===== src/rtl/dmem_pkg.sv =====
// Shared encodings for the data-memory arbiter: access sizes, sequencer
// states and the alignment rule used by the request error check.
package dmem_pkg;

   localparam logic [1:0] SIZE_B = 2'b00;
   localparam logic [1:0] SIZE_H = 2'b01;
   localparam logic [1:0] SIZE_W = 2'b10;
   localparam logic [1:0] SIZE_X = 2'b11;

   typedef enum logic [1:0] {
      IDLE   = 2'd0,
      ACCESS = 2'd1,
      MERGE  = 2'd2,
      RESP   = 2'd3
   } dmem_state_t;

   // A halfword must sit on an even address, a word on a multiple of four.
   function automatic logic is_misaligned(input logic [1:0] size,
                                          input logic [1:0] addr_lo);
      logic bad;
      bad = 1'b0;
      case (size)
         SIZE_H:  bad = addr_lo[0];
         SIZE_W:  bad = (addr_lo != 2'b00);
         default: bad = 1'b0;
      endcase
      return bad;
   endfunction

endpackage


===== src/rtl/dmem_lane_unit.sv =====
// Byte-lane datapath for the arbiter: pulls a byte/half out of a memory
// word for loads (with sign or zero extension) and splices store data
// into a previously read word for read-modify-write stores.
module dmem_lane_unit
   import dmem_pkg::*;
(
   input  logic [31:0] rd_word_i,     // word currently on the memory read bus
   input  logic [31:0] merge_word_i,  // word captured for a sub-word store
   input  logic [31:0] wdata_i,       // right-aligned store data
   input  logic [1:0]  lane_i,        // addr[1:0] of the access
   input  logic [1:0]  size_i,
   input  logic        signed_i,
   output logic [31:0] load_data_o,
   output logic [31:0] merged_o
);

   logic [7:0]  byte_v;
   logic [15:0] half_v;

   // Select the addressed lane and extend it to 32 bits for loads.
   always_comb begin
      byte_v      = 8'h00;
      half_v      = 16'h0000;
      load_data_o = rd_word_i;
      case (lane_i)
         2'd0:    byte_v = rd_word_i[7:0];
         2'd1:    byte_v = rd_word_i[15:8];
         2'd2:    byte_v = rd_word_i[23:16];
         default: byte_v = rd_word_i[31:24];
      endcase
      half_v = lane_i[1] ? rd_word_i[31:16] : rd_word_i[15:0];
      case (size_i)
         SIZE_B:  load_data_o = signed_i ? {{24{byte_v[7]}}, byte_v}
                                         : {24'h000000, byte_v};
         SIZE_H:  load_data_o = signed_i ? {{16{half_v[15]}}, half_v}
                                         : {16'h0000, half_v};
         default: load_data_o = rd_word_i;
      endcase
   end

   // Overwrite only the addressed byte or half of the captured word.
   always_comb begin
      merged_o = merge_word_i;
      case (size_i)
         SIZE_B: begin
            case (lane_i)
               2'd0:    merged_o[7:0]   = wdata_i[7:0];
               2'd1:    merged_o[15:8]  = wdata_i[7:0];
               2'd2:    merged_o[23:16] = wdata_i[7:0];
               default: merged_o[31:24] = wdata_i[7:0];
            endcase
         end
         SIZE_H: begin
            if (lane_i[1]) merged_o[31:16] = wdata_i[15:0];
            else           merged_o[15:0]  = wdata_i[15:0];
         end
         default: merged_o = wdata_i;
      endcase
   end

endmodule


===== src/rtl/dmem_arbiter.sv =====
// Two-port round-robin arbiter and access sequencer in front of a
// single-port, word-wide data memory. Port 0 is the CPU load/store path,
// port 1 the debug/loader path. Sub-word stores are done as a read of the
// containing word followed by a write of the merged word.
//
// Handshake: a requester raises reqValid[p] with all fields stable and
// holds them until the cycle in which reqReady[p] is high; that cycle is
// the acceptance. reqReady is combinational, only ever high in IDLE, and
// only for the single winning port. Each accepted request produces exactly
// one rspValid[p] pulse carrying rspData/rspErr.
module dmem_arbiter
   import dmem_pkg::*;
#(
   parameter int unsigned MEM_BYTES = 1024
) (
   input  logic        clk,
   input  logic        reset,
   input  logic [1:0]  reqValid,
   input  logic [1:0]  reqWrite,
   input  logic [63:0] reqAddr,     // {port1, port0}
   input  logic [63:0] reqWdata,    // {port1, port0}
   input  logic [3:0]  reqSize,     // {port1, port0}
   input  logic [1:0]  reqSigned,
   output logic [1:0]  reqReady,
   output logic [1:0]  rspValid,
   output logic [31:0] rspData,
   output logic        rspErr,
   output logic [31:0] memAddr,
   output logic [31:0] memWriteData,
   output logic        memWriteEnable,
   output logic        memReadEnable,
   input  logic [31:0] memReadData,
   output logic [1:0]  dbgState     // current sequencer state, for observation
);

   localparam logic [31:0] MEM_LIMIT = 32'(MEM_BYTES);

   dmem_state_t state_q, state_d;
   logic        last_grant_q, last_grant_d;
   logic        grant_q, grant_d;
   logic        write_q, write_d;
   logic [31:0] addr_q, addr_d;
   logic [31:0] wdata_q, wdata_d;
   logic [1:0]  size_q, size_d;
   logic        signed_q, signed_d;
   logic        err_q, err_d;
   logic [31:0] rdata_q, rdata_d;
   logic [31:0] merge_q, merge_d;

   logic        winner;
   logic        sel_write;
   logic [31:0] sel_addr;
   logic [31:0] sel_wdata;
   logic [1:0]  sel_size;
   logic        sel_signed;
   logic        sel_err;
   logic [31:0] load_data;
   logic [31:0] merged_word;

   assign dbgState = state_q;

   dmem_lane_unit u_lane (
      .rd_word_i    (memReadData),
      .merge_word_i (merge_q),
      .wdata_i      (wdata_q),
      .lane_i       (addr_q[1:0]),
      .size_i       (size_q),
      .signed_i     (signed_q),
      .load_data_o  (load_data),
      .merged_o     (merged_word)
   );

   // Pick the winning port (alternate on contention) and flag bad requests.
   always_comb begin
      winner = 1'b0;
      case (reqValid)
         2'b01:   winner = 1'b0;
         2'b10:   winner = 1'b1;
         2'b11:   winner = ~last_grant_q;
         default: winner = 1'b0;
      endcase
      sel_write  = reqWrite[winner];
      sel_signed = reqSigned[winner];
      sel_addr   = winner ? reqAddr[63:32]  : reqAddr[31:0];
      sel_wdata  = winner ? reqWdata[63:32] : reqWdata[31:0];
      sel_size   = winner ? reqSize[3:2]    : reqSize[1:0];
      sel_err    = (sel_size == SIZE_X)
                || is_misaligned(sel_size, sel_addr[1:0])
                || (sel_addr >= MEM_LIMIT);
   end

   // Sequencer next state, register updates and all output strobes.
   always_comb begin
      state_d        = state_q;
      last_grant_d   = last_grant_q;
      grant_d        = grant_q;
      write_d        = write_q;
      addr_d         = addr_q;
      wdata_d        = wdata_q;
      size_d         = size_q;
      signed_d       = signed_q;
      err_d          = err_q;
      rdata_d        = rdata_q;
      merge_d        = merge_q;
      reqReady       = 2'b00;
      rspValid       = 2'b00;
      rspData        = 32'h0;
      rspErr         = 1'b0;
      memAddr        = 32'h0;
      memWriteData   = 32'h0;
      memWriteEnable = 1'b0;
      memReadEnable  = 1'b0;

      case (state_q)
         IDLE: begin
            if (reqValid != 2'b00) begin
               reqReady     = winner ? 2'b10 : 2'b01;
               last_grant_d = winner;
               grant_d      = winner;
               write_d      = sel_write;
               addr_d       = sel_addr;
               wdata_d      = sel_wdata;
               size_d       = sel_size;
               signed_d     = sel_signed;
               err_d        = sel_err;
               // Stores and errors answer with zero data.
               rdata_d      = 32'h0;
               // Bad requests skip the memory entirely.
               state_d      = sel_err ? RESP : ACCESS;
            end
         end

         ACCESS: begin
            memAddr = {addr_q[31:2], 2'b00};
            if (!write_q) begin
               memReadEnable = 1'b1;
               rdata_d       = load_data;
               state_d       = RESP;
            end else if (size_q == SIZE_W) begin
               memWriteEnable = 1'b1;
               memWriteData   = wdata_q;
               state_d        = RESP;
            end else begin
               // Sub-word store: fetch the containing word, write it next cycle.
               memReadEnable = 1'b1;
               merge_d       = memReadData;
               state_d       = MERGE;
            end
         end

         MERGE: begin
            memAddr        = {addr_q[31:2], 2'b00};
            memWriteEnable = 1'b1;
            memWriteData   = merged_word;
            state_d        = RESP;
         end

         RESP: begin
            rspValid = grant_q ? 2'b10 : 2'b01;
            rspData  = err_q ? 32'h0 : rdata_q;
            rspErr   = err_q;
            state_d  = IDLE;
         end

         default: state_d = IDLE;
      endcase
   end

   // State and request registers; reset abandons any in-flight request.
   always_ff @(posedge clk or posedge reset) begin
      if (reset) begin
         state_q      <= IDLE;
         last_grant_q <= 1'b1;
         grant_q      <= 1'b0;
         write_q      <= 1'b0;
         addr_q       <= 32'h0;
         wdata_q      <= 32'h0;
         size_q       <= SIZE_B;
         signed_q     <= 1'b0;
         err_q        <= 1'b0;
         rdata_q      <= 32'h0;
         merge_q      <= 32'h0;
      end else begin
         state_q      <= state_d;
         last_grant_q <= last_grant_d;
         grant_q      <= grant_d;
         write_q      <= write_d;
         addr_q       <= addr_d;
         wdata_q      <= wdata_d;
         size_q       <= size_d;
         signed_q     <= signed_d;
         err_q        <= err_d;
         rdata_q      <= rdata_d;
         merge_q      <= merge_d;
      end
   end

endmodule


===== config.mk =====
export PLATFORM = ihp-sg13g2
export DESIGN_NAME = dmem_arbiter
export DESIGN_NICKNAME = d
export VERILOG_FILES = /design/src/rtl/dmem_pkg.sv /design/src/rtl/dmem_lane_unit.sv /design/src/rtl/dmem_arbiter.sv
export SDC_FILE = /design/constraint.sdc
export NUM_CORES = 1
export LEC_CHECK = 0
export ABC_AREA = 1
export BUFFER_PORTS_ARGS = -buffer_cell sg13g2_buf_4
export CAP_MARGIN = 40
export CORE_ASPECT_RATIO = 0.5
export CORE_MARGIN = 20
export CORE_UTILIZATION = 39
export CTS_CLUSTER_DIAMETER = 40
export CTS_CLUSTER_SIZE = 4
export DETAILED_ROUTE_END_ITERATION = 10
export PLACE_DENSITY_LB_ADDON = 0.2
export RECOVER_POWER = 25
export REMOVE_ABC_BUFFERS = 1
export SYNTH_ARGS = -nofsm -noshare
export SYNTH_HDL_FRONTEND = slang
export SYNTH_HIERARCHICAL = 1
export SYNTH_SLANG_ARGS = --single-unit

===== constraint.sdc =====
create_clock -name clk -period 6.7 [get_ports clk]
set_input_delay 0.335 -clock clk [delete_from_list [all_inputs] [get_ports clk]]
set_output_delay 0.335 -clock clk [all_outputs]
set_load 0.05 [all_outputs]

=== Word level (Yosys, flattened, before mapping) ===
Cells that the tools add are included.
Widths: inputs -> output; s select.

* Register bits: 137
* Input bits: 172
* Output and inout bits: 105
* Logic and storage cells: 89

* $lt $le $gt $ge: 2
* Equality and inequality tests: 14
* Muxes and demuxes: 47
* Bitwise operators: 2
* Reduce and logical (&&, ||, !) cells: 13

{| class="wikitable"
|+ Operators with widths
! kind !! number
|-
| $mux 32 || 11
|-
| $pmux 32 s2 || 4
|-
| $mux 16 || 3
|-
| $ge 32x11->1 const B || 1
|-
| $mux 8 || 4
|-
| $pmux 8 s3 || 1
|-
| $eq 2x2->1 const B || 8
|-
| $mux 2 || 8
|-
| $mux 1 || 12
|-
| $eq 2x1->1 const B || 4
|-
| $pmux 2 s4 || 1
|-
| $logic_not 2->1 || 3
|-
| $pmux 1 s2 || 3
|-
| $reduce_and 3->1 || 2
|-
| $reduce_bool 2->1 || 3
|-
| $ne 2x2->1 const B || 2
|-
| $reduce_or 3->1 || 1
|-
| $logic_or 1x1->1 || 2
|-
| $lt 1x2->1 const B || 1
|-
| $not 1->1 || 2
|-
| $reduce_and 2->1 || 1
|-
| $reduce_or 2->1 || 1
|}

=== Longest topological paths before layout ===
Gate-level depths: netlist of run 1.

* Word-level depth: 10
* Depth in mapped cells: 14
* Mapped depth without buffers: 13

=== Hierarchy ===
Netlist of run 1, hierarchy kept.

{| class="wikitable"
|+ Modules (own cells, without submodules)
! module !! times used !! cells each !! area each (um^2) !! sequential area each (um^2)
|-
| dmem_arbiter || 1 || 887 || 13,285.3 || 6,711.5
|-
| dmem_lane_unit || 1 || 238 || 2,154.3 || 0.0
|}

=== Worst setup path before layout of run 1 ===
Ideal clock, no wire load.

* Path kind: reg-to-output
* Start point: reg state_q[0], in the netlist dbgState[0]
* End point: out memWriteData[10]
* Arrival: 1.223 ns
* Data required time: 6.365 ns
* Setup slack: 5.142 ns
* Stages on the path, launching flop included: 6
* Path buffers: 1
* Cells stage by stage: dfrbpq_1 > inv_1 > nor2_2 > nand2_1 > buf_2 > o21ai_1

* Word-level cells in the longest chain between the ends: 2
* Elaborated cells between the ends (all ways): 3
* Classes of those cells: 2 x eq/ne; 1 x mux

{| class="wikitable"
|+ RTL lines
! what !! line !! text
|-
| start: declaration || dmem_arbiter.sv:38 || <nowiki>dmem_state_t state_q, state_d;</nowiki>
|-
| start signal: assignment || dmem_arbiter.sv:184 || <nowiki>state_q <= state_d;</nowiki>
|-
| $eq 2x2->1 or $eq 2x1->1 (tied branches) || dmem_arbiter.sv:114 || <nowiki>case (state_q)</nowiki>
|-
| $pmux 32 s2 (*) || dmem_arbiter.sv:114 ||
|-
| end: declaration || dmem_arbiter.sv:29 || <nowiki>output logic [31:0] memWriteData,</nowiki>
|}

Mark *: on every way between the ends. The rest lies on a longest branch, timed or not.

=== Worst setup path after layout of run 1 ===
* Start point: reg addr_q[1]
* End point: out memWriteData[13]

* Word-level cells in the longest chain between the ends: 4
* Elaborated cells between the ends (all ways): 5
* Classes of those cells: 1 x eq/ne; 4 x mux

{| class="wikitable"
|+ RTL lines
! what !! line !! text
|-
| start: declaration || dmem_arbiter.sv:42 || <nowiki>logic [31:0] addr_q, addr_d;</nowiki>
|-
| start signal: assignment || dmem_arbiter.sv:188 || <nowiki>addr_q <= addr_d;</nowiki>
|-
| $eq 2x1->1 || dmem_lane_unit.sv:46 || <nowiki>case (lane_i)</nowiki>
|-
| $mux 8 || dmem_lane_unit.sv:46 ||
|-
| $pmux 32 s2 (*) || dmem_lane_unit.sv:44 || <nowiki>case (size_i)</nowiki>
|-
| via merged_word[13] || dmem_arbiter.sv:58 || <nowiki>logic [31:0] merged_word;</nowiki>
|-
| $pmux 32 s2 (*) || dmem_arbiter.sv:114 ||
|}

The timed path passes the listed nets; every way through them passes the cells marked *.

==> metrics list, run 1 <==
- The flow ran to the end, but the final reports show violations.
* Violations in the final reports: fanout limit
- The detail route stage leaves a number of antenna-violating nets equal to 0.
- TritonCTS built the clock tree.
- Total via count in the routed design: 8462
- Across the routed clock network, the largest skew measured is 0.00776 ns.
- The max-fanout violation count is 1.
- Overall Global Routing Usage: 0.0951
- Among all stages on the critical path, the largest delay is contributed by sg13g2_nor2_1.
- Max VDD drop: 8.89 mV
- The netlist uses 29 different library cells.
* Sinks on Clock Net: 137
- In this run the worst hold path is classified as input port to flip-flop.
- Tracing the worst setup path back leads to its startpoint at addr_q[1].
- Chain of cells forming the critical path: buf_1 -> inv_8 -> nor2_1 -> nor2_1 -> buf_1 -> a22oi_1 -> o21ai_1 -> nand2_1 -> o21ai_1 -> buf_4
* CTS clk-pin slew, worst paths: 0.02 ns
* Non-filler instance count after layout: 1501
- Number of CTS-inserted buffers: 49
- At the later pin of the worst-skew pair, clock insertion delay measures 0.29 ns.
- Buffering stage count on the worst path with inverters included: 4
- The flow inserted 0 tap cells.
* Worst flop-to-flop path startpoint: dbgState[0]
- At the worst endpoint, the arrival time is 1.92 ns.
- The worst setup path is captured at an output pin.
- In this run, the number of DRC markers left after iteration 0 of detailed routing was 460.
- Crit-path leading delay family: buffers and inverters
- For this design the top-level I/O count stands at between 200 and 300.
- Startpoint Class: flip-flop
- The initialized floorplan defines 36 standard-cell rows.
* Unrepaired setup endpoints after global routing: no
- Count of mapped cells out of synthesis: 1125
- For this run, the register share of the synthesized area comes to 0.435.
- For this run the aggregate overflow at the end of global routing stands at 0.
- Maximum clock insertion buffer count: 3
- Including well taps, the total number of placed cells is 1443.
- Of the cells placed in the final design, the portion with a size suffix greater than 1 is 0.254.
* Number of antenna violations at the first check in global routing: 0
* CTS Root Cell: sg13g2_buf_16
- In this run the worst path has a maximum fanout of 8.
- Count of filler cells inserted in the layout: 2123
- The hold violation total from the final report was 0.
* Die boundary width: 321 µm
- Setup violations, final: 0
* Number of gates given a new drive strength after cts: 0
- Pins Over Slew Limit: 0
* Detailed-route wire length per cell: 28.4 µm
- Static leakage power: around 1200 nW
- Yosys attributes the largest share of cell area to sg13g2_dfrbpq_1 (43%), sg13g2_nand2_1 (12%), sg13g2_o21ai_1 (7.2%), sg13g2_a22oi_1 (5.3%), sg13g2_inv_1 (5.2%).
* Mean Syn Cell Area: ~14 µm²
* IO Port Bufs: around 270
- Across the run, the number of max-cap violations was 0.
- Power per cell area: 237 nW/µm²
* Final routed DRC violation total: 0
* Start-to-end type of the worst setup path: flip-flop to output pin
- In this design, the stage delay of the slowest critical-path cell is 0.31 ns.
- At the pin with the least slew margin, the transition time is between 0.5 and 0.6 ns.
- Relative slew slack: 0.785
- Of the post-synthesis cell area, the dominant cell type holds 0.435.
* Layout-stage area growth over the synthesis result: 39.9%
- Number of global-route vias before repair: approximately 8.9k
- Routed WL: 42600 µm
- Max Freq: 443 MHz
- Gpl congestion: 0.514
- Measured along the y axis, the die boundary spans between 150 and 200 µm.
- Data required time of the critical path: 6.36 ns
- The floorplan step defined a die boundary enclosing 58100 µm².
- Hold Startpoint: reqWdata[12]
* Netlist Area Pre-Place: 15400 µm²
* Fraction of the cycle the final worst path needs: 0.337
* Starting density of the core: 0.404
- Antenna fix cells: 0
- Entering global routing, the biggest net connects 17 pins.
* Number of levels in the clock H-tree: 5
* Detailed Routing Iterations Pass 1: 5
- Placeable core region: 38200 µm²
* Post-CTS setup buffer count: 0
* Detail Placement HPWL: 35200 µm
- Summed over all failing endpoints, the final setup total negative slack is 0 ns.
- The first global-routing pass estimated 64200 µm of wire.
- sg13g2_dfrbpq_1 takes more of the synthesized area than any other cell.
- Total Nets Final: around 1.7k
- For this run, the number of Yosys warnings is 4.
* Yosys reg bits: 137
* Final critical delay including setup and external delays: around 2.3 ns
* Number of buffers added to fix hold violations after cts: 0
- Routed vias/inst: about 5.6
[power by group]
group          internal [mW]  switching (mW)
clock                   1.06           0.368
combinational          0.719            1.15
sequential              1.65           0.182
[sequential cells by signal, indices dropped and copies added (netlist names), 2 cells and up]
| register | cells |
|---|---|
| addr_q | 32 |
| dbgState | 2 |
| merge_q | 32 |
| rdata_q | 32 |
| size_q | 2 |
| wdata_q | 32 |
[cells in the mapped netlist (all sizes together)]
cell type / count
nand2: 302
inv: 155
dfrbpq: 137
o21ai: 123
a22oi: 75
nor2: 68
buf: 65
nor2b: 58
mux2: 40
nand3: 37
a21oi: 28
nand2b: 27
nand4: 4
nand3b: 3
nor3: 2
tielo: 1
[layout by cell type (no fill, tap or decap)]
cell	Yosys	final
sg13g2_a21oi_1	26	26
sg13g2_a21oi_2	2	2
sg13g2_a22oi_1	75	75
sg13g2_buf_1	27	114
sg13g2_buf_16	1	49
sg13g2_buf_4	3	267
sg13g2_dfrbpq_1	137	137
sg13g2_dlygate4sd2_1	0	1
sg13g2_inv_1	147	157
sg13g2_inv_2	6	5
sg13g2_inv_4	1	1
sg13g2_inv_8	1	1
sg13g2_mux2_1	40	40
sg13g2_nand2_1	259	264
sg13g2_nand2_2	43	38
sg13g2_nand2b_1	25	25
sg13g2_nand2b_2	2	2
sg13g2_nand3_1	37	37
sg13g2_nand3b_1	3	3
sg13g2_nand4_1	4	4
sg13g2_nor2_1	51	54
sg13g2_nor2_2	17	14
sg13g2_nor2b_1	57	57
sg13g2_nor2b_2	1	1
sg13g2_nor3_1	1	1
sg13g2_nor3_2	1	1
sg13g2_o21ai_1	123	123
sg13g2_tielo	1	2
[through the flow]
stage	hold slack, ns	utilization	total power, mW	setup WS, ns	instance area (µm²)
after floorplan	0.266	-	3.00	3.82	14700
after global placement	0.277	0.508	3.69	4.48	19400
after detailed placement	0.280	0.508	3.72	4.37	19400
after CTS	0.195	0.568	5.16	4.44	21700
after global routing	0.203	0.566	5.37	4.26	21600
final	0.227	0.566	5.13	4.44	21600
[area by class of cell]
| class | instances | area, µm² | area share |
|---|---|---|---|
| tie | 2 | 14.5 | 0.000672 |
| inverter | 155 | 871 | 0.0403 |
| clock buffer | 49 | 2220 | 0.103 |
| multi-input combinational | 767 | 7030 | 0.325 |
| timing repair buffer | 382 | 4720 | 0.218 |
| sequential | 137 | 6710 | 0.311 |
| clock inverter | 9 | 49.0 | 0.00227 |
[path summary, 6_finish.rpt]
path                               endpoint  slack (ns)  cells after the start
hold / removal                  wdata_q[12]        0.23                      3
setup / recovery           memWriteData[13]        4.44                     10
setup reg to reg                 wdata_q[6]        4.82                     11
min in group asynchronous        addr_q[21]        0.44                      2
max in group asynchronous       rdata_q[18]        4.55                      9
hold reg to reg                 rdata_q[22]        0.29                      2
[kinds of logic after synthesis]
kind of cell / synth area share
multiplexers: 0.0470
flip-flops: 0.435
buffers and inverters: 0.108
other: 0.000470
AND/OR/NAND/NOR: 0.268
AO/OA/AOI/OAI: 0.142
[metal layers]
metal / wire length, µm / GRT usage / vias to the layer above
Metal2: 24600 / 0.253 / 3806
Metal4: 1230 / 0 / 3
Metal5: 21 / 0 / -
Metal1: - / - / 4450
Metal3: 16800 / 0.139 / 203
[worst reg2reg max path, delay by kind of cell (launching register included)]
family | cells | stage delay (ns)
AND/OR/NAND/NOR | 3 | 0.34
AO/OA/AOI/OAI | 1 | 0.15
buffers and inverters | 7 | 1.01
flip-flops | 1 | 0.23
(Power assumes the default switching activity.)
==> run 2: changes to the inputs <==
Clock period 6.7 ns to 2 ns, I/O delays scaled along.
==> metrics list, run 2 (synthesis results as in run 1) <==
- The maximum vdd ir drop is 12.8 mV (+44%).
- Final antenna-violating net count: 0 (unchanged)
- The critical path is of the flip-flop to output pin type.
* Maximum net fanout on the critical path: 8 (unchanged)
- Leftover overflow at the end of global routing: 0 (unchanged)
* Static leakage power: 1160 nW (-4.9%)
- Class of the worst hold path: input port to flip-flop
* Switching Fraction: 0.331 (+0.000520)
- Routed vias/inst: 5.67 (+0.55%)
- Startpoint Class: flip-flop
* Final worst slack: 0.102 ns (-4.34 ns)
- The routed wire length per instance came to 28.1 µm (-1.3%).
- Sinks on Clock Net: 137 (unchanged)
- Endpoint of the worst hold-timing path: wdata_q[8]
- The top-level I/O count is 277 (unchanged).
- The wire length after detailed routing came to 44400 µm (+4.0%).
- Data required time of the critical path: 1.90 ns (-4.46 ns)
* Setup violations, final: 0 (unchanged)
- Commonest cells after routing, fill and taps aside: sg13g2_buf_4 (272), sg13g2_nand2_1 (259), sg13g2_inv_1 (156)
- The slew at the pin closest to its max-slew limit was 0.504 ns (-0.0355 ns).
- The H-tree level count is 5 (unchanged).
- The total number of tap cells was 0 (unchanged).
- The fraction of power consumed by combinational cells is 0.371 (+0.007).
- Final-report hold violation count: 0 (unchanged)
- Vertical die dimension: 181 µm (unchanged)
- IO Port Bufs: 274 (unchanged)
- The net total in the final layout was 1746 (+4.8%).
- For this design, the slowest cell found on the critical path is sg13g2_dfrbpq_1.
* Number of CTS-inserted buffers: 49 (unchanged)
- Layer with the highest usage: Metal2
* Gpl congestion: 0.513 (-0.21%)
- Clk pwr share: 0.275 (-0.004)
* Starting density of the core: 0.404 (unchanged)
* Total number of placement rows: 36 (unchanged)
* Wire length of the first global-routing pass: 66800 µm (+4.0%)
* TritonCTS clock tree: done
- Metal4 Use GR: 0.00220 (+0.00220)
* Die Outline Area: 58100 µm² (unchanged)
* Internal: 11.7 mW (+240%)
- The pin count of the biggest net entering global routing is 17 (unchanged).
- The final max-slew violation count is 0 (unchanged).
- The final standard cell utilization of the core came to 0.597 (+0.0311).
- Placeable core region: 38200 µm² (unchanged)
- CTS clk-pin slew, worst paths: 0.02 ns (about the same)
- Maximum clock insertion buffer count: 3 (unchanged)
* Unrepaired setup endpoints after global routing: yes
* Metal2 track demand over resource: 0.259 (+0.00550)
- Result of the run: complete, but fails checks
- The post-CTS setup-driven buffer insertion count is 0 (unchanged).
- Counting stages on the worst path, the most repeated cell is sg13g2_nand2_1.
- Leaving out fill and tap cells, the most frequent cell in the layout is sg13g2_buf_4.
- Detailed Routing Iterations Pass 1: 4 (-1)
- Metal3 usage: 0.146 (+0.00645)
* Number of cells traversed by the worst hold path: 3 (unchanged)
- The endpoint arrival time on the critical path came to 1.80 ns (-0.12 ns).
- The detailed-route via count is 8962 (+5.9%).
- The worst hold path begins at reqWdata[8].
- Relative slew slack: 0.799 (+0.0142)
- Power per cell area: 765 nW/µm² (+220%)
* Worst flop-to-flop path startpoint: dbgState[1]
- The total negative setup slack came to 0 ns (unchanged).
- Non-filler instance count after layout: 1581 (+5.3%)
* Max Freq: 527 MHz
- The number of filler cells placed in the layout is 2081 (-2.0%).
- Ratio of cells with drive above 1 in the final layout: 0.257 (+0.00360)
- The total DRC errors in the routed layout is 0 (unchanged).
- The sequential share of power was 0.353 (-0.004).
- The endpoint identified for the worst register-to-register timing path is wdata_q[10].
- In the finished design, the share of the clock period the worst path needs comes to 0.949.
- The number of max-cap violations is 0 (unchanged).
* Worst Clk Skew: 0.00701 ns (-0.000753 ns)
- The max-fanout violation count came to 1 (unchanged).
* Antenna fix cells: 0 (unchanged)
* Overall Global Routing Usage: 0.0986 (+0.00351)
* Detail Placement HPWL: 35600 µm (+1.4%)
* Clk Latency, worst-skew pair: 0.29 ns (about the same)
- The depth of the most critical reg-to-reg path is 10 (-1).
- The signal on the critical path passes through nor2_2 -> buf_1 -> nand2_1 -> nor2_2 -> buf_2 -> nand2_1 -> nand3_1 -> nand2_1 -> o21ai_1 -> buf_4.
- Compared with the post-synthesis result, the final layout area differs by 47.7%.
- The horizontal extent of the die was 321 µm (unchanged).
* Net Switching: 5.78 mW (+240%)
* Crit. End Element: output pin
* Final critical delay including setup and external delays: 1.90 ns
- Number of design-rule violations left by the first detailed-router iteration: 421 (-8.5%)
- Post-Route Hold Slack: 0.0143 ns (-0.212 ns)
- The maximum single-stage delay on the critical path came to 0.24 ns (-0.07 ns).
* Number of global-route vias before repair: 9331 (+5.0%)
* Violations in the final reports: fanout limit
- Pre-CTS worst setup slack: 0.379 ns (-4.00 ns)
- Flop-to-flop setup slack: 0.13 ns (-4.69 ns)
- CTS Root Cell: sg13g2_buf_16
* Number of antenna violations at the first check in global routing: 0 (unchanged)
- Placed Instances: 1466 (+1.6%)
==> run 2: cell types whose count changed in the layout (fill, tap and decap cells not counted) <==
cell / previous run / this run
sg13g2_dlygate4sd3_1: 0 / 57
sg13g2_buf_2: 0 / 10
sg13g2_buf_1: 114 / 122
sg13g2_buf_4: 267 / 272
sg13g2_nand2_1: 264 / 259
sg13g2_nand2_2: 38 / 43
sg13g2_nor2_1: 54 / 49
sg13g2_nor2_2: 14 / 19
sg13g2_inv_1: 157 / 156
sg13g2_inv_2: 5 / 6
==> run 2: power by group through the flow <==
stage / combinational [mW] / sequential, mW / clock [mW]
5_1_grt: 7.00 / 6.27 / 4.97
6_report: 6.48 / 6.16 / 4.80
4_1_cts: 6.49 / 6.16 / 4.83
3_3_place_gp: 6.29 / 6.16 / 0
2_1_floorplan: 4.03 / 6.01 / 0
3_5_place_dp: 6.37 / 6.17 / 0
==> run 2: area by class of cell <==
| cell class | instances | area [µm²] | area share |
|---|---|---|---|
| multi-input combinational | 767 | 7060 | 0.310 |
| timing repair buffer | 462 | 5870 | 0.257 |
| tie | 2 | 14.5 | 0.000637 |
| sequential | 137 | 6710 | 0.294 |
| clock inverter | 9 | 49.0 | 0.00215 |
| clock buffer | 49 | 2220 | 0.0975 |
| inverter | 155 | 873 | 0.0383 |
==> run 2: timing repair <==
action | in CTS | in global routing
endpoints found under the hold margin | 53 | 1
gates resized for setup | 0 | 2
hold buffers | 56 | 1
endpoints found under the setup margin | 0 | 13
==> run 2: metrics by stage <==
stage,instance area [µm²],total power [mW]
after CTS,22800,17.5
after detailed placement,19600,12.5
after global routing,22800,18.2
after global placement,19600,12.4
after floorplan,14700,10.0
final,22800,17.4
==> run 2: per-layer routing <==
layer   vias up  wire length [µm]
Metal4        6              1630
Metal2     4071             25200
Metal1     4627                 -
Metal5        -                20
Metal3      258             17500
==> run 2: worst max-delay path by stage <==
stage	depth (start not counted)	endpoint	startpoint
floorplan	1	addr_q[0]	reset
global placement	14	err_q	last_grant_q
detailed placement	10	memWriteData[29]	size_q[1]
CTS	10	memWriteData[29]	size_q[1]
global route	10	memWriteData[30]	size_q[1]
finish	10	memWriteData[30]	size_q[1]
==> run 2: critical path: cells and delay by family (launching register included) <==
kind | cells | cell delay [ns]
buffers and inverters | 3 | 0.53
DFF | 1 | 0.24
and+or+nand+nor | 6 | 0.67
AOI/OAI and AO/OA | 1 | 0.06
==> run 3: changes to the inputs <==
Settings changed: ABC_AREA 1 to unset.
==> metrics list, run 3 <==
- Worst Clk Skew: 0.00978 ns (+0.00277 ns)
- Final routed DRC violation total: 0 (unchanged)
- The net total in the final layout is 1536 (-12%).
* Final design instance area without fill: 22000 µm² (-3.6%)
- Number of design-rule violations left by the first detailed-router iteration: 384 (-8.8%)
- Detailed-routed wire length on Metal3: 16300 µm (-7.0%)
* Part of the Yosys area used for sequential elements: 0.458 (+0.0236)
* Final core occ: 0.607 (+0.0106)
* Area share of the leading cell type in the synthesized netlist: 0.458 (+0.0236)
- The global-route wire length before repair came to 63200 µm (-5.5%).
- The endpoint arrival time on the critical path was 1.75 ns (-0.05 ns).
* Maximum net fanout on the critical path: 8 (unchanged)
- CTS Root Cell: sg13g2_buf_8
- Total via count in the routed design: 8145 (-9.1%)
* Cell type with the highest aggregate area in the netlist: sg13g2_dfrbpq_1
* Commonest cells after routing, fill and taps aside: sg13g2_buf_4 (273), sg13g2_a22oi_1 (150), sg13g2_dfrbpq_1 (136)
* Sequential cell area: 6710 µm² (about the same)
- Clk Latency, worst-skew pair: 0.37 ns (+0.08 ns)
- The maximum achievable frequency came to 542 MHz (+2.8%).
* Startpoint Class: flip-flop
* Die boundary width: 314 µm (-2.3%)
- The number of filler cells placed in the layout was 1838 (-12%).
* Most frequent cells after synthesis: sg13g2_a22oi_1 (150), sg13g2_dfrbpq_1 (137), sg13g2_mux2_1 (108), sg13g2_inv_1 (92), sg13g2_nand2_1 (83)
- The total power per unit cell area is 743 nW/µm² (-2.8%).
- Netlist Area Pre-Place: 14700 µm² (-5.1%)
- The maximum vdd ir drop came to 12.9 mV (+0.86%).
- Relative slew slack: 0.812 (+0.0130)
* Maximum clock insertion buffer count: 3 (unchanged)
* Ratio of cells with drive above 1 in the final layout: 0.257 (about the same)
- Pre-CTS worst setup slack: 0.424 ns (+0.0454 ns)
* Count of mapped cells out of synthesis: 885 (-21%)
- The instance count after placement with tap cells included was 1200 (-18%).
- The number of antenna violations at the first check in global routing is 0 (unchanged).
* Starting density of the core: 0.405 (+0.000631)
- Result of the run: complete, but fails checks
- The number of distinct library cells after synthesis is 35 (+21%).
- The path class of the tightest hold or removal check is input port to flip-flop.
* Violations in the final reports: fanout limit
- The clock input transition at the sequential cells of the worst setup and hold paths was 0.03 ns (about the same).
* TritonCTS clock tree: done
* Antenna fix cells: 0 (unchanged)
- The leakage power was 1100 nW (-4.9%).
- Total Power: 16.3 mW (-6.3%)
- The library cell used most frequently in the layout, excluding fill and tap cells, is sg13g2_buf_4.
* Leftover overflow at the end of global routing: 0 (unchanged)
- Non-filler instance count after layout: 1371 (-13%)
- Routed WL: 42100 µm (-5.2%)
* Overall Global Routing Usage: 0.0978 (-0.000821)
* Total of max-cap violations: 0 (unchanged)
- Final worst slack: 0.153 ns (+0.0514 ns)
* Area of the multi-input gates: 6540 µm² (-7.3%)
- The hold violation total from the final report is 0 (unchanged).
- The required time reported for the critical path endpoint is 1.90 ns (about the same).
* Total number of placement rows: 35 (-2.8%)
* Chain of cells forming the critical path: buf_2 -> nand2b_2 -> nand2_2 -> buf_2 -> mux2_1 -> mux2_1 -> a22oi_1 -> inv_1 -> buf_4
* Top cells by area in the synthesized netlist: sg13g2_dfrbpq_1 (46%), sg13g2_mux2_1 (13%), sg13g2_a22oi_1 (11%), sg13g2_o21ai_1 (4.6%), sg13g2_nand2_1 (4.1%)
- Unrepaired setup endpoints after global routing: no
* Final antenna-violating net count: 0 (unchanged)
* Vertical die dimension: 177 µm (-2.0%)
- Detailed Routing Iterations Pass 1: 5 (+1)
- Maximum number of pins on one net before global-route repair: 17 (unchanged)
- Detailed-route wire length per cell: 30.7 µm (+9.4%)
- Buffering stage count on the worst path with inverters included: 4 (+1)
- The total negative setup slack was 0 ns (unchanged).
* Placeable core region: 36200 µm² (-5.3%)
* Pins over their fanout limit: 1 (unchanged)
* Number of levels in the clock H-tree: 5 (unchanged)
- Sinks on Clock Net: 137 (unchanged)
- Yosys reg bits: 137 (unchanged)
- The average size of a mapped cell was 16.6 µm² (+21%).
- The Metal4 routed wirelength was 1210 µm (-26%).
- The global placement routability congestion was 0.553 (+7.8%).
- The number of warnings issued by yosys is 4 (unchanged).
* Number of CTS-inserted buffers: 49 (unchanged)
- The worst hold-check slack came to 0.0101 ns (-0.00420 ns).
* Fraction of the cycle the final worst path needs: 0.923 (-0.0257)
* Start-to-end type of the worst setup path: flip-flop to output pin
- Slowest stage cell, crit path: sg13g2_dfrbpq_2
- The via count of the first global-routing pass is 8722 (-6.5%).
- Pins Over Slew Limit: 0 (unchanged)
- Prevailing post-synth register cell: sg13g2_dfrbpq_1
- Compared with the post-synthesis result, the final layout area differs by 50.1%.
- Crit. End Element: output pin
- The setup-violating endpoint count in the final report was 0 (unchanged).
- The maximum single-stage delay on the critical path came to 0.22 ns (-0.02 ns).
- The post-place instance area came to 18600 µm² (-5.2%).
- The minimum clock period after layout is 1.85 ns (-0.0514 ns).
- The average via count per standard cell was 5.94 (+4.8%).
- Top Ports: 277 (unchanged)
* IO Port Bufs: 274 (unchanged)
- Crit-path leading delay family: buffers and inverters
- Most instantiated library cell after synthesis: sg13g2_a22oi_1
- The die area was 55600 µm² (-4.2%).
* Detail Placement HPWL: 33100 µm (-7.3%)
* Wire length the detailed router placed on Metal2: 24500 µm (-2.6%)
- Tap cell instance count: 0 (unchanged)
- The slew at the pin closest to its max-slew limit came to 0.471 ns (-0.0326 ns).
-- run 3: final cells by class --
type | instances | area share
clock buffers | 49 | 0.0684
clock inverters | 9 | 0.00223
inverters | 94 | 0.0234
multi-input cells | 581 | 0.298
flip-flops and latches | 137 | 0.305
tie cells | 2 | 0.000660
repair buffers | 499 | 0.302
-- run 3: routing by layer --
metal   vias to the layer above  global-route usage  part of all wire
Metal2                     3787               0.259              0.58
Metal5                        -                   0           0.00067
Metal1                     4168                   -                 -
Metal4                        2             0.00391             0.029
Metal3                      188               0.142              0.39
-- run 3: timing repair --
item	4_1_cts	5_1_grt
endpoints found under the hold margin	72	3
hold buffers	108	4
gates resized for setup	0	4
setup buffers	0	1
setup endpoints to repair	0	20
-- run 3: worst register-to-register path: cells and delay by family, from the launching register on --
family          cells  stage delay, ns
buf+inv             5            1.13
mux                 2            0.31
flops               1            0.17
compound gates      1            0.11
-- run 3: cells by family (layout without fill, tap and decap cells) --
logic type      after synthesis  in the layout  synth area share
mux                         112            112             0.139
buf+inv                     166            651            0.0950
flops                       137            137             0.458
simple gates                226            226             0.134
xor+xnor                      1              1          0.000991
other cells                   1              2          0.000496
compound gates              242            242             0.172
-- run 3: path summary, 6_finish.rpt --
check	startpoint	end	slack, ns	cells past startpoint
max in group asynchronous	reset	merge_q[24]	1.03	5
worst min register to register	addr_q[2]	addr_q[2]	0.28	2
min in group asynchronous	reset	addr_q[7]	0.33	3
worst max-delay path	size_q[0]	memWriteData[22]	0.15	9
worst min-delay path	reqWdata[50]	wdata_q[18]	0.01	3
worst max register to register	last_grant_q	addr_q[29]	0.16	8
-- run 3: where the power goes --
| group | switching (mW) | internal [mW] | total [mW] |
|---|---|---|---|
| combinational | 3.84 | 2.95 | 6.79 |
| sequential | 0.620 | 5.52 | 6.14 |
| clock | 1.02 | 2.38 | 3.40 |
